### src/rtl/apb_arb_pkg.sv
// Shared types and constants for the two-requester APB arbiter.
// The register-map addresses describe the shared register-file slave.
package apb_arb_pkg;

  localparam int APB_ADDR_W_DEF = 32;
  localparam int APB_DATA_W_DEF = 32;

  localparam logic [1:0] ST_IDLE   = 2'd0;
  localparam logic [1:0] ST_SETUP  = 2'd1;
  localparam logic [1:0] ST_ACCESS = 2'd2;

  typedef enum logic [1:0] {
    IDLE   = ST_IDLE,
    SETUP  = ST_SETUP,
    ACCESS = ST_ACCESS
  } arb_state_e;

  typedef logic req_idx_t;

  localparam logic [31:0] REG_NUM_ADDR     = 32'h0;
  localparam logic [31:0] REG_DATE_ADDR    = 32'h4;
  localparam logic [31:0] REG_SURNAME_ADDR = 32'h8;
  localparam logic [31:0] REG_NAME_ADDR    = 32'hC;

  function automatic logic [1:0] req_onehot(input req_idx_t idx);
    return idx ? 2'b10 : 2'b01;
  endfunction

endpackage

### src/rtl/apb_rr_pick.sv
// Two-way combinational round-robin picker: a lone eligible requester wins,
// on a tie the requester that was not served last wins.
module apb_rr_pick
  import apb_arb_pkg::*;
(
  input  logic [1:0] eligible,
  input  logic       last,
  output logic       valid,
  output logic       winner
);

  req_idx_t winner_idx;

  always_comb begin
    valid = |eligible;
    if (&eligible) begin
      winner_idx = ~last;
    end else begin
      winner_idx = eligible[1];
    end
  end

  assign winner = winner_idx;

endmodule

### src/rtl/apb_rr_arbiter.sv
// Two-requester round-robin APB arbiter/sequencer driving one slave port.
// Optional ACCESS timeout is enabled by defining APB_ARB_TIMEOUT_EN.
module apb_rr_arbiter
  import apb_arb_pkg::*;
#(
  parameter int ADDR_W      = APB_ADDR_W_DEF,
  parameter int DATA_W      = APB_DATA_W_DEF,
  parameter int TIMEOUT_CYC = 16
) (
  input  logic              PCLK,
  input  logic              PRESET,
  input  logic              REQ0,
  input  logic              REQ1,
  input  logic              WRITE0,
  input  logic              WRITE1,
  input  logic [ADDR_W-1:0] ADDR0,
  input  logic [ADDR_W-1:0] ADDR1,
  input  logic [DATA_W-1:0] WDATA0,
  input  logic [DATA_W-1:0] WDATA1,
  output logic              GNT0,
  output logic              GNT1,
  output logic              DONE0,
  output logic              DONE1,
  output logic [DATA_W-1:0] RDATA,
  output logic              ERR,
  output logic              PSEL,
  output logic              PENABLE,
  output logic              PWRITE,
  output logic [ADDR_W-1:0] PADDR,
  output logic [DATA_W-1:0] PWDATA,
  input  logic [DATA_W-1:0] PRDATA,
  input  logic              PREADY
);

  if (TIMEOUT_CYC < 1) begin : g_bad_timeout
    $error("TIMEOUT_CYC must be at least 1");
  end

  arb_state_e        state_q, state_d;
  req_idx_t          last_q, last_d;
  req_idx_t          owner_q, owner_d;
  logic [1:0]        gnt_q, gnt_d;
  logic [1:0]        done_q, done_d;
  logic              psel_q, psel_d;
  logic              penable_q, penable_d;
  logic              pwrite_q, pwrite_d;
  logic [ADDR_W-1:0] paddr_q, paddr_d;
  logic [DATA_W-1:0] pwdata_q, pwdata_d;
  logic [DATA_W-1:0] rdata_q, rdata_d;
  logic              xfer_end;

`ifdef APB_ARB_TIMEOUT_EN
  localparam int CNT_W = $clog2(TIMEOUT_CYC + 1);
  logic [CNT_W-1:0]  cnt_q, cnt_d;
  logic              err_q, err_d;
`endif

  logic [1:0]        req_in;
  logic [1:0]        write_in;
  logic [ADDR_W-1:0] addr_in  [2];
  logic [DATA_W-1:0] wdata_in [2];
  logic [1:0]        eligible;
  logic              pick_valid;
  logic              pick_winner;

  assign req_in      = {REQ1, REQ0};
  assign write_in    = {WRITE1, WRITE0};
  assign addr_in[0]  = ADDR0;
  assign addr_in[1]  = ADDR1;
  assign wdata_in[0] = WDATA0;
  assign wdata_in[1] = WDATA1;

  // A requester whose DONE is pulsing this cycle cannot be re-granted.
  for (genvar gi = 0; gi < 2; gi++) begin : g_elig
    assign eligible[gi] = req_in[gi] & ~done_q[gi];
  end

  apb_rr_pick u_pick (
    .eligible (eligible),
    .last     (last_q),
    .valid    (pick_valid),
    .winner   (pick_winner)
  );

  always_comb begin
    state_d   = state_q;
    last_d    = last_q;
    owner_d   = owner_q;
    gnt_d     = gnt_q;
    done_d    = 2'b00;
    psel_d    = psel_q;
    penable_d = penable_q;
    pwrite_d  = pwrite_q;
    paddr_d   = paddr_q;
    pwdata_d  = pwdata_q;
    rdata_d   = '0;
    xfer_end  = 1'b0;
`ifdef APB_ARB_TIMEOUT_EN
    cnt_d     = cnt_q;
    err_d     = 1'b0;
`endif

    case (state_q)
      IDLE: begin
        if (pick_valid) begin
          owner_d  = pick_winner;
          gnt_d    = req_onehot(pick_winner);
          pwrite_d = write_in[pick_winner];
          paddr_d  = addr_in[pick_winner];
          pwdata_d = wdata_in[pick_winner];
          psel_d   = 1'b1;
          state_d  = SETUP;
`ifdef APB_ARB_TIMEOUT_EN
          cnt_d    = '0;
`endif
        end
      end

      SETUP: begin
        penable_d = 1'b1;
        state_d   = ACCESS;
      end

      ACCESS: begin
        if (PREADY) begin
          xfer_end = 1'b1;
          rdata_d  = pwrite_q ? '0 : PRDATA;
        end
`ifdef APB_ARB_TIMEOUT_EN
        // The final stalled cycle is the TIMEOUT_CYC-th one; abort with RDATA=0.
        else if (cnt_q == CNT_W'(TIMEOUT_CYC - 1)) begin
          xfer_end = 1'b1;
          err_d    = 1'b1;
        end else begin
          cnt_d = cnt_q + 1'b1;
        end
`endif
        if (xfer_end) begin
          done_d    = req_onehot(owner_q);
          gnt_d     = 2'b00;
          psel_d    = 1'b0;
          penable_d = 1'b0;
          last_d    = owner_q;
          state_d   = IDLE;
        end
      end

      default: begin
        state_d   = IDLE;
        gnt_d     = 2'b00;
        psel_d    = 1'b0;
        penable_d = 1'b0;
      end
    endcase
  end

  always_ff @(posedge PCLK) begin
    if (PRESET) begin
      state_q   <= IDLE;
      last_q    <= 1'b1;
      owner_q   <= 1'b0;
      gnt_q     <= 2'b00;
      done_q    <= 2'b00;
      psel_q    <= 1'b0;
      penable_q <= 1'b0;
      pwrite_q  <= 1'b0;
      paddr_q   <= '0;
      pwdata_q  <= '0;
      rdata_q   <= '0;
`ifdef APB_ARB_TIMEOUT_EN
      cnt_q     <= '0;
      err_q     <= 1'b0;
`endif
    end else begin
      state_q   <= state_d;
      last_q    <= last_d;
      owner_q   <= owner_d;
      gnt_q     <= gnt_d;
      done_q    <= done_d;
      psel_q    <= psel_d;
      penable_q <= penable_d;
      pwrite_q  <= pwrite_d;
      paddr_q   <= paddr_d;
      pwdata_q  <= pwdata_d;
      rdata_q   <= rdata_d;
`ifdef APB_ARB_TIMEOUT_EN
      cnt_q     <= cnt_d;
      err_q     <= err_d;
`endif
    end
  end

  assign GNT0    = gnt_q[0];
  assign GNT1    = gnt_q[1];
  assign DONE0   = done_q[0];
  assign DONE1   = done_q[1];
  assign RDATA   = rdata_q;
  assign PSEL    = psel_q;
  assign PENABLE = penable_q;
  assign PWRITE  = pwrite_q;
  assign PADDR   = paddr_q;
  assign PWDATA  = pwdata_q;
`ifdef APB_ARB_TIMEOUT_EN
  assign ERR     = err_q;
`else
  assign ERR     = 1'b0;
`endif

endmodule

### config.mk
export PLATFORM = ihp-sg13g2
export DESIGN_NAME = apb_rr_arbiter
export DESIGN_NICKNAME = d
export VERILOG_FILES = /design/src/rtl/apb_arb_pkg.sv /design/src/rtl/apb_rr_pick.sv /design/src/rtl/apb_rr_arbiter.sv
export SDC_FILE = /design/constraint.sdc
export NUM_CORES = 1
export LEC_CHECK = 0
export BUFFER_PORTS_ARGS = -buffer_cell sg13g2_buf_2
export CAP_MARGIN = 20
export CORE_UTILIZATION = 51
export CTS_CLUSTER_DIAMETER = 100
export CTS_CLUSTER_SIZE = 8
export DETAILED_ROUTE_END_ITERATION = 12
export PLACE_DENSITY_LB_ADDON = 0.1
export SETUP_SLACK_MARGIN = 0.02
export SYNTH_ARGS = -nofsm -noshare
export SYNTH_HDL_FRONTEND = slang
export SYNTH_SLANG_ARGS = --single-unit
### constraint.sdc
create_clock -name PCLK -period 2.3 [get_ports PCLK]
set_input_delay 0.23 -clock PCLK [delete_from_list [all_inputs] [get_ports PCLK]]
set_output_delay 0.23 -clock PCLK [all_outputs]
set_load 0.05 [all_outputs]
==> reports/qor.txt, run 1 <==
CTS Buffer Depth: 2
critical path class: reg2reg
Die Area: 27300 µm²
Commonest cells post-synth: dfrbpq_1, a21oi_1, nand2_1
Slew headroom: 88.8%
CTS root buf: buf_4
DR WL/cell: 24.7 µm
well tap count: 0
Synth area leaders: dfrbpq_1, a221oi_1, a21oi_1, nand2_1, inv_1
fmax: 676 MHz
Crit Reg-Reg Startpoint: done_q[0]$_SDFF_PP0_
CTS tree: done
RSZ-0062 raised after global routing: false
placed inst area: 11900 µm²
PwrDens: 368 nW/µm²
FP Rows: 34
R2R setup slack: 0.82 ns
Setup Fix Bufs, Post-CTS: 0
CP Buf/Inv Count: 3
total CTS buffers: 17
Antenna Cells: 0
Initial Util: 51.9%
Max Cap Viol: 0
final slew viol count: 0
outcome: finished with violations
most frequent cell after synthesis: dfrbpq_1
Layout area overhead: 42.0%
buffers added on ports: 269
Core ar.: 16700 µm²
routability cong.: 0.601
gr ovfl total: 0
cell count after synthesis: 477
Ys Warns: 1
Critical Path Stages: 7
Horiz. Die Dim: 165 µm
hold buffers post-CTS: 0
FILL cells: 778
WP data required: 2.48 ns
number of global-route vias before repair: 4856
Layout Skew: 0.00322 ns
area share of the largest cell type after synthesis: 60.6%
Initial DRC Count: 372
Final ANT Viol Nets: 0
cell leakage power: 350 nW
Critical Path End Type: flip-flop
cells along the critical path: nand3b_1 -> nand2_1 -> buf_1 -> buf_1 -> buf_1 -> nand2_1 -> a221oi_1
Hold Fails Final Rpt: 0
post-route cell area: 12300 µm²
Resize count post-CTS: 0
Critical Path Start Type: flip-flop
ratio of cells with drive above 1 in the final layout: 32.3%
dominant cell type by area after synthesis: dfrbpq_1
Most common cell on crit path: buf_1
WP data arrival: 1.66 ns
worst stage delay on the critical path: 0.20 ns
setup violators final: 0
Main synth FF type: dfrbpq_1
Hold Path Class: in2reg
Post-DP HPWL: 18700 µm
initial antenna violation count: 0
maximum number of pins on one net before global-route repair: 17
#FFs+latches synth: 107
fin cells: 894
Mapped Avg Cell Area: 18.1 µm²
CP max stage cell: nand2_1
final setup TNS: 0 ns
Final Net Count: 1058
Worst-path clk slew: 0.04 ns
r2r endpoint: PWDATA[5]$_SDFFE_PP0P_
failing checks: max-fanout violations
via count: 4544
Routed WL: 22100 µm
Clock Latency Late Sink: 0.33 ns
H-tree levels: 4
Worst Reg-to-Reg Cells: 7
hold wc startpoint: PRDATA[26]
max-fanout violation count: 1
TritonRoute pass-1 iters: 4
Cell Area, Synth: 8650 µm²
Total GRT Usage: 10.7%
post-synth cell types: 22
Period minus WS final: 1.48 ns
Worst Hold Depth: 2
first-pass GRT wire length: 32600 µm
critical-path maximum fanout: 8
number of primary I/O pins: 271
Die Y: 165 µm
Hold EP: RDATA[26]$_SDFF_PP0_
register area share after synthesis: 60.6%
worst-margin pin slew: 0.281 ns
clock sinks: 107
vias per inst: 5.08
DP Cell Count: 872
cell family with most CP delay: buffers and inverters
maximum VDD drop: 0.00650 V
Remaining DRCs: 0
Tot Pwr: 4.52 mW
crit share post-route: 64.3%
cell type report:
class,count,area [µm²],share of cell area (%)
tie,108,784,6.38
multi-input combinational,258,2580,21.0
inverter,68,370,3.01
timing repair buffer,331,2890,23.5
clock buffer,17,392,3.19
clock inverter,5,27.2,0.222
sequential,107,5240,42.7
routing by layer:
metal	GRT usage, %	wire, µm
Metal2	27.2	11600
Metal5	0	0
Metal4	0.371	622
Metal3	16.6	9860
where the power goes:
part | total (mW) | internal (mW) | switching, mW
logic | 0.792 | 0.264 | 0.529
clock network | 0.966 | 0.531 | 0.434
registers | 2.76 | 2.71 | 0.0520
per-stage QoR:
step | hold WS, ns | utilization, % | setup slack, ns
after detailed placement | 0.276 | 71.3 | 0.728
after global routing | 0.00604 | 73.8 | 0.671
after floorplan | 0.251 | - | 1.21
final | 0.0442 | 73.8 | 0.821
after global placement | 0.278 | 71.3 | 0.798
after CTS | 0.0241 | 73.8 | 0.832
cell usage in the layout (no fill, tap or decap):
cell,n
dfrbpq_1,107
nor2_1,4
nand2b_1,1
a221oi_1,65
or2_1,1
o21ai_1,3
inv_1,73
nor2b_1,1
tielo,1
nor3_2,1
and2_1,33
nand2_1,69
buf_4,1
nand3_1,3
nor3_1,4
buf_8,16
buf_2,270
tiehi,107
a21oi_1,70
nor2b_2,1
buf_1,61
nand3b_1,2
registers in the layout, indices dropped and copies added, names as in the netlist:
register  count
PWRITE        1
owner_q       1
last_q        1
PADDR        32
RDATA        32
done_q        2
PWDATA       32
gnt_q         2
PENABLE       1
state_q       2
PSEL          1
worst max path at each step:
stage	start	end	slack [ns]
finish	done_q[0]$_SDFF_PP0_	PWDATA[5]$_SDFFE_PP0P_	0.82
floorplan	done_q[0]$_SDFF_PP0_	PADDR[16]$_SDFFE_PP0P_	1.21
detailed placement	REQ1	PWDATA[0]$_SDFFE_PP0P_	0.73
global route	done_q[0]$_SDFF_PP0_	PWDATA[5]$_SDFFE_PP0P_	0.67
global placement	REQ1	PWRITE$_SDFFE_PP0P_	0.80
CTS	done_q[0]$_SDFF_PP0_	PWDATA[5]$_SDFFE_PP0P_	0.83
cell families after synthesis:
family	after synthesis	share of synthesized area, %
other cells	2	0.168
simple gates	120	11.3
buf+inv	110	9.42
compound gates	138	18.6
flops	107	60.6
(Power assumes the default switching activity.)
==> run 2, diff against run 1 <==
Settings changed: CORE_UTILIZATION 51 to 47.
Clock period 2.3 ns to 1.44 ns, I/O delays scaled along.
==> run 2 against run 1 <==
  * The flow still finishes with violations (max-fanout violations)
  * Global-route usage increased by 0.65 points
  * Clock power increased by 63%
  * Hold slack got worse by 0.032 ns
  * Combinational power increased by 84%
  * Utilization increased by 3.6 points
==> reports/qor.txt, run 2 (synthesis results as in run 1) <==
Initial Util: 48.3% (-3.6 points)
Setup Fix Bufs, Post-CTS: 0 (unchanged)
most frequent cells in the layout: buf_2, dfrbpq_1, tiehi
RSZ-0062 raised after global routing: false
number of global-route vias before repair: 5232 (+7.7%)
crit share post-route: 86.8% (+22 points)
Routed WL: 25100 µm (+14%)
WL Metal4: 782 µm (+26%)
Horiz. Die Dim: 171 µm (+3.3%)
via count: 4956 (+9.1%)
Worst-path clk slew: 0.04 ns (about the same)
vias per inst: 5.01 (-1.4%)
post-layout util: 77.4% (+3.6 points)
fin cells: 989 (+11%)
final slew viol count: 0 (unchanged)
buffers added on ports: 269 (unchanged)
CTS tree: done
Worst Reg-to-Reg Cells: 7 (unchanged)
Layout Skew: 0.00641 ns (+0.00319 ns)
critical path class: reg2reg
failing checks: max-fanout violations
Layout area overhead: 60.2%
max-fanout violation count: 1 (unchanged)
CP Launch Point: done_q[1]$_SDFF_PP0_
FP Rows: 35 (+2.9%)
Initial DRC Count: 311 (-16%)
Die Y: 171 µm (+3.3%)
gr ovfl total: 0 (unchanged)
Total GRT Usage: 11.4% (+0.65 points)
Crit Reg-Reg Startpoint: done_q[1]$_SDFF_PP0_
WP data arrival: 1.43 ns (-0.23 ns)
Hold Fails Final Rpt: 0 (unchanged)
final setup TNS: 0 ns (unchanged)
Period minus WS final: 1.25 ns (-0.230 ns)
Final ANT Viol Nets: 0 (unchanged)
Core ar.: 17900 µm² (+7.5%)
maximum number of pins on one net before global-route repair: 17 (unchanged)
setup violators final: 0 (unchanged)
r2r endpoint: PADDR[15]$_SDFFE_PP0P_
Slew headroom: 88.8% (about the same)
number of primary I/O pins: 271 (unchanged)
Hold WS: 0.0118 ns (-0.0324 ns)
CTS root buf: buf_4
well tap count: 0 (unchanged)
ratio of cells with drive above 1 in the final layout: 30.4% (-1.9 points)
Hold Path Class: in2reg
Die Area: 29100 µm² (+6.7%)
routability cong.: 0.594 (-1.1%)
DR WL/cell: 25.4 µm (+2.9%)
Final Net Count: 1153 (+9.0%)
Worst Hold Depth: 3 (+1)
CTS Buffer Depth: 2 (unchanged)
cell leakage power: 362 nW (+3.3%)
hold wc startpoint: ADDR0[5]
Remaining DRCs: 0 (unchanged)
Hold EP: PADDR[5]$_SDFFE_PP0P_
routed length on Metal3: 10400 µm (+5.4%)
Metal2 wire length: 13900 µm (+20%)
WP data required: 1.62 ns (-0.86 ns)
commonest non-fill, non-tap cell in the layout: buf_2
critical-path maximum fanout: 8 (unchanged)
maximum VDD drop: 0.00577 V (-11%)
H-tree levels: 4 (unchanged)
PwrDens: 537 nW/µm² (+46%)
first-pass GRT wire length: 37000 µm (+13%)
total CTS buffers: 17 (unchanged)
initial antenna violation count: 0 (unchanged)
outcome: finished with violations
Antenna Cells: 0 (unchanged)
fmax: 800 MHz (+18%)
Post-DP HPWL: 18700 µm (+0.32%)
Clock Latency Late Sink: 0.33 ns (about the same)
clock sinks: 107 (unchanged)
TritonRoute pass-1 iters: 4 (unchanged)
Max Cap Viol: 0 (unchanged)
Critical Path Start Type: flip-flop
Critical Path End Type: flip-flop
worst-margin pin slew: 0.281 ns (+0.0000417 ns)
R2R setup slack: 0.19 ns (-0.63 ns)
DP Cell Count: 878 (+0.69%)
[run 2: changes by cell type in the layout (fill, tap and decap cells not counted)]
cell           delta
buf_4             +2
dlygate4sd3_1    +89
buf_1             -6
buf_8             +3
buf_2             +7
[run 2: timing repair]
| item | 4_1_cts | 5_1_grt |
|---|---|---|
| endpoints found under the setup margin | 0 | 1 |
| hold endpoints to repair | 86 | 2 |
| hold buffers | 87 | 2 |
| resized for setup | 0 | 1 |
[run 2: area by class of cell]
type | instances | area [µm²]
Fill cell | 765 | 4050
Tie cell | 108 | 784
Sequential cell | 107 | 5240
Clock inverter | 5 | 27.2
Timing Repair Buffer | 426 | 4470
Multi-Input combinational cell | 258 | 2580
Clock buffer | 17 | 392
Inverter | 68 | 370
[run 2: worst max-delay path, stage by stage (launching register included)]
cell	delay (ns)
dfrbpq_1	0.19
nor2b_2	0.06
o21ai_1	0.17
buf_2	0.18
buf_2	0.14
buf_2	0.13
a21oi_1	0.05
a221oi_1	0.17
[run 2: where the power goes]
group,internal (mW),switching [mW]
combinational,0.575,0.881
clock,0.849,0.722
sequential,4.32,0.0881
total,5.75,1.69
[run 2: through the flow]
step	setup slack, ns	total power [mW]	cell area [µm²]
after floorplan	0.353	5.25	9420
after global placement	0.216	5.71	12000
after detailed placement	0.163	5.74	12000
after CTS	0.181	7.46	13800
after global routing	0.0592	7.69	13900
final	0.191	7.44	13900
[run 2: layer usage]
metal | part of all wire (%) | vias up | track usage [%]
Metal1 | - | 2630 | -
Metal2 | 55 | 2199 | 29.9
Metal3 | 41 | 125 | 16.6
Metal4 | 3.1 | 2 | 0.516
Metal5 | 0.34 | - | 0
[run 2: how the worst max path moves through the flow]
| stage | to | cells past startpoint |
|---|---|---|
| global placement | PADDR[13]$_SDFFE_PP0P_ | 8 |
| detailed placement | PWDATA[2]$_SDFFE_PP0P_ | 8 |
| floorplan | PADDR[16]$_SDFFE_PP0P_ | 6 |
| finish | PADDR[15]$_SDFFE_PP0P_ | 7 |
| CTS | PADDR[15]$_SDFFE_PP0P_ | 7 |
| global route | PADDR[15]$_SDFFE_PP0P_ | 6 |
==> run 3, diff against run 2 <==
Settings changed: ABC_AREA set to 1, CORE_MARGIN set to 17, CORE_UTILIZATION 47 to 49.
==> run 3 against run 2 <==
  * The flow still finishes with violations (max-fanout violations)
  * Synthesized cell count rose by 31%
  * Sequential share of layout area fell by 1.5 points
  * Design area rose by 4.2%
  * Worst setup slack improved by 0.013 ns
  * Highest routed layer is now Metal4
==> reports/qor.txt, run 3 <==
area share of the largest cell type after synthesis: 51.7% (-8.9 points)
commonest non-fill, non-tap cell in the layout: buf_2
Layout area overhead: 42.4%
Crit Reg-Reg Startpoint: state_q[0]$_SDFFE_PP0P_
CP Capture Point: PWDATA[26]$_SDFFE_PP0P_
Cell Area, Synth: 10100 µm² (+17%)
max-fanout violation count: 1 (unchanged)
Initial DRC Count: 219 (-30%)
Mapped Avg Cell Area: 16.2 µm² (-11%)
routability cong.: 0.590 (-0.71%)
vias per inst: 4.80 (-4.2%)
worst-margin pin slew: 0.206 ns (-0.0744 ns)
final setup TNS: 0 ns (unchanged)
failing checks: max-fanout violations
first-pass GRT wire length: 38900 µm (+5.1%)
crit share post-route: 85.9% (-0.90 points)
Remaining DRCs: 0 (unchanged)
Slew headroom: 91.8% (+3.0 points)
Post-DP HPWL: 21000 µm (+12%)
number of primary I/O pins: 271 (unchanged)
CTS root buf: buf_8
FILL cells: 968 (+27%)
maximum number of pins on one net before global-route repair: 17 (unchanged)
CTS Buffer Depth: 2 (unchanged)
Commonest cells post-synth: nand2_1, dfrbpq_1, nand3_1, nor2_1, o21ai_1
CP max stage cell: dfrbpq_1
Multi-input gate area: 3960 µm² (+54%)
total CTS buffers: 17 (unchanged)
r2r endpoint: PWDATA[26]$_SDFFE_PP0P_
WP data required: 1.62 ns (about the same)
DR WL/cell: 24.2 µm (-4.9%)
Die Y: 178 µm (+4.2%)
FP Rows: 37 (+5.7%)
well tap count: 0 (unchanged)
maximum VDD drop: 0.0158 V (+170%)
Max Cap Viol: 0 (unchanged)
placed inst area: 13100 µm² (+9.6%)
Most common cell on crit path: buf_1
post-synth cell types: 23 (+4.5%)
Sequential cell area: 5240 µm² (unchanged)
Hold Fails Final Rpt: 0 (unchanged)
initial antenna violation count: 0 (unchanged)
post-layout util: 71.9% (-5.5 points)
#FFs+latches synth: 107 (unchanged)
Final ANT Viol Nets: 0 (unchanged)
cell count after synthesis: 627 (+31%)
critical path class: reg2reg
fin cells: 1084 (+9.6%)
Critical Path End Type: flip-flop
gr ovfl total: 0 (unchanged)
setup violators final: 0 (unchanged)
most frequent cell after synthesis: nand2_1
buffers added on ports: 269 (unchanged)
post-route cell area: 14400 µm² (+4.2%)
Hold Path Class: in2reg
WP data arrival: 1.41 ns (-0.02 ns)
TritonRoute pass-1 iters: 4 (unchanged)
Synth area leaders: dfrbpq_1, nand2_1, nand3_1, o21ai_1, nor2b_1
Period minus WS final: 1.24 ns (-0.0130 ns)
outcome: finished with violations
critical-path maximum fanout: 8 (unchanged)
via count: 5203 (+5.0%)
most frequent cells in the layout: buf_2, nand2_1, dfrbpq_1, tiehi
Worst Reg-to-Reg Cells: 8 (+1)
clock sinks: 107 (unchanged)
DP Cell Count: 1030 (+17%)
PwrDens: 590 nW/µm² (+10%)
Clock Latency Late Sink: 0.29 ns (-0.04 ns)
RSZ-0062 raised after global routing: false
final slew viol count: 0 (unchanged)
CTS tree: done
R2R setup slack: 0.20 ns (about the same)
dominant cell type by area after synthesis: dfrbpq_1
Antenna Cells: 0 (unchanged)
Horiz. Die Dim: 178 µm (+4.2%)
cells along the critical path: nor2_2 -> nand2_2 -> inv_4 -> buf_1 -> buf_1 -> nand2_1 -> nor2b_2 -> nor2_1
Final Net Count: 1248 (+8.2%)
Core ar.: 20100 µm² (+12%)
Main synth FF type: dfrbpq_1
worst stage delay on the critical path: 0.21 ns (+0.02 ns)
cell leakage power: 458 nW (+26%)
Die Area: 31600 µm² (+8.6%)
number of global-route vias before repair: 5634 (+7.7%)
CP Launch Point: state_q[0]$_SDFFE_PP0P_
Routed WL: 26200 µm (+4.3%)
Worst-path clk slew: 0.03 ns (about the same)
ratio of cells with drive above 1 in the final layout: 32.7% (+2.3 points)
H-tree levels: 4 (unchanged)
register area share after synthesis: 51.7% (-8.9 points)
Total GRT Usage: 11.0% (-0.40 points)
fmax: 809 MHz (+1.0%)
Setup Fix Bufs, Post-CTS: 0 (unchanged)
Initial Util: 50.5% (+2.2 points)
Ys Warns: 1 (unchanged)
Layout Skew: 0.00560 ns (-0.000816 ns)
Critical Path Start Type: flip-flop
==> run 3: cell count changes after synthesis, moves of 32 or more <==
cell,change
nand3_1,+67
nor2b_1,+61
a21oi_1,-65
nor2b_2,+37
nor2_1,+66
o21ai_1,+63
inv_1,-63
a221oi_1,-65
and2_1,-32
nand2_1,+69
==> run 3: where the power goes <==
group          switching [mW]  internal, mW
Clock                   0.860          1.67
Sequential             0.0935          4.33
Combinational           0.957         0.609
==> run 3: worst min-delay path by stage <==
stage	from	end	slack (ns)	cells after the start
global placement	owner_q$_SDFFE_PP0P_	done_q[0]$_SDFF_PP0_	0.28	1
floorplan	PRDATA[0]	RDATA[0]$_SDFF_PP0_	0.23	1
CTS	PRDATA[17]	RDATA[17]$_SDFF_PP0_	0.0009	2
detailed placement	owner_q$_SDFFE_PP0P_	done_q[0]$_SDFF_PP0_	0.28	1
finish	PRESET	last_q$_SDFFE_PP1P_	0.09	3
global route	WDATA0[9]	PWDATA[9]$_SDFFE_PP0P_	0.08	4
==> run 3: cell families (layout without fill, tap and decap cells) <==
group	count (synthesis)	in the layout	share of synthesized area, %
and+or+nand+nor	390	390	32.7
DFF	107	107	51.7
AOI/OAI and AO/OA	71	71	6.35
buffers and inverters	57	408	9.16
other	2	108	0.143
==> run 3: layer usage <==
metal / track usage [%] / share of wire [%] / routed length (µm) / vias up
Metal5: 0 / 0 / 0 / -
Metal4: 0 / 2.2 / 585 / 0
Metal3: 16.7 / 41 / 10800 / 83
Metal2: 28.5 / 56 / 14800 / 2232
Metal1: - / - / - / 2888
==> run 3: area by class of cell <==
type	instances	share of cell area, %
inverter	8	0.365
clock buffer	17	5.19
tie	108	5.43
clock inverter	5	0.189
multi-input combinational	461	27.4
timing repair buffer	378	25.1
sequential	107	36.3
==> run 3: critical path: cells and delay by family, from the launching register on <==
| family | cells | cell delay [ns] |
|---|---|---|
| buffers and inverters | 3 | 0.40 |
| and+or+nand+nor | 5 | 0.51 |
| DFF | 1 | 0.21 |
==> run 3: per-stage QoR <==
stage          worst slack (ns)  power [mW]  hold slack [ns]
2_1_floorplan             0.413        5.57            0.233
3_3_place_gp              0.244        5.93            0.281
3_5_place_dp              0.179        5.96            0.280
4_1_cts                   0.153        8.54         0.000917
5_1_grt                   0.109        8.80           0.0769
6_report                  0.204        8.52           0.0909
==> run 3: timing repair <==
item | CTS | global route
hold buffers | 31 | 1
resized for setup | 0 | 1
endpoints found under the hold margin | 31 | 1
endpoints found under the setup margin | 0 | 1
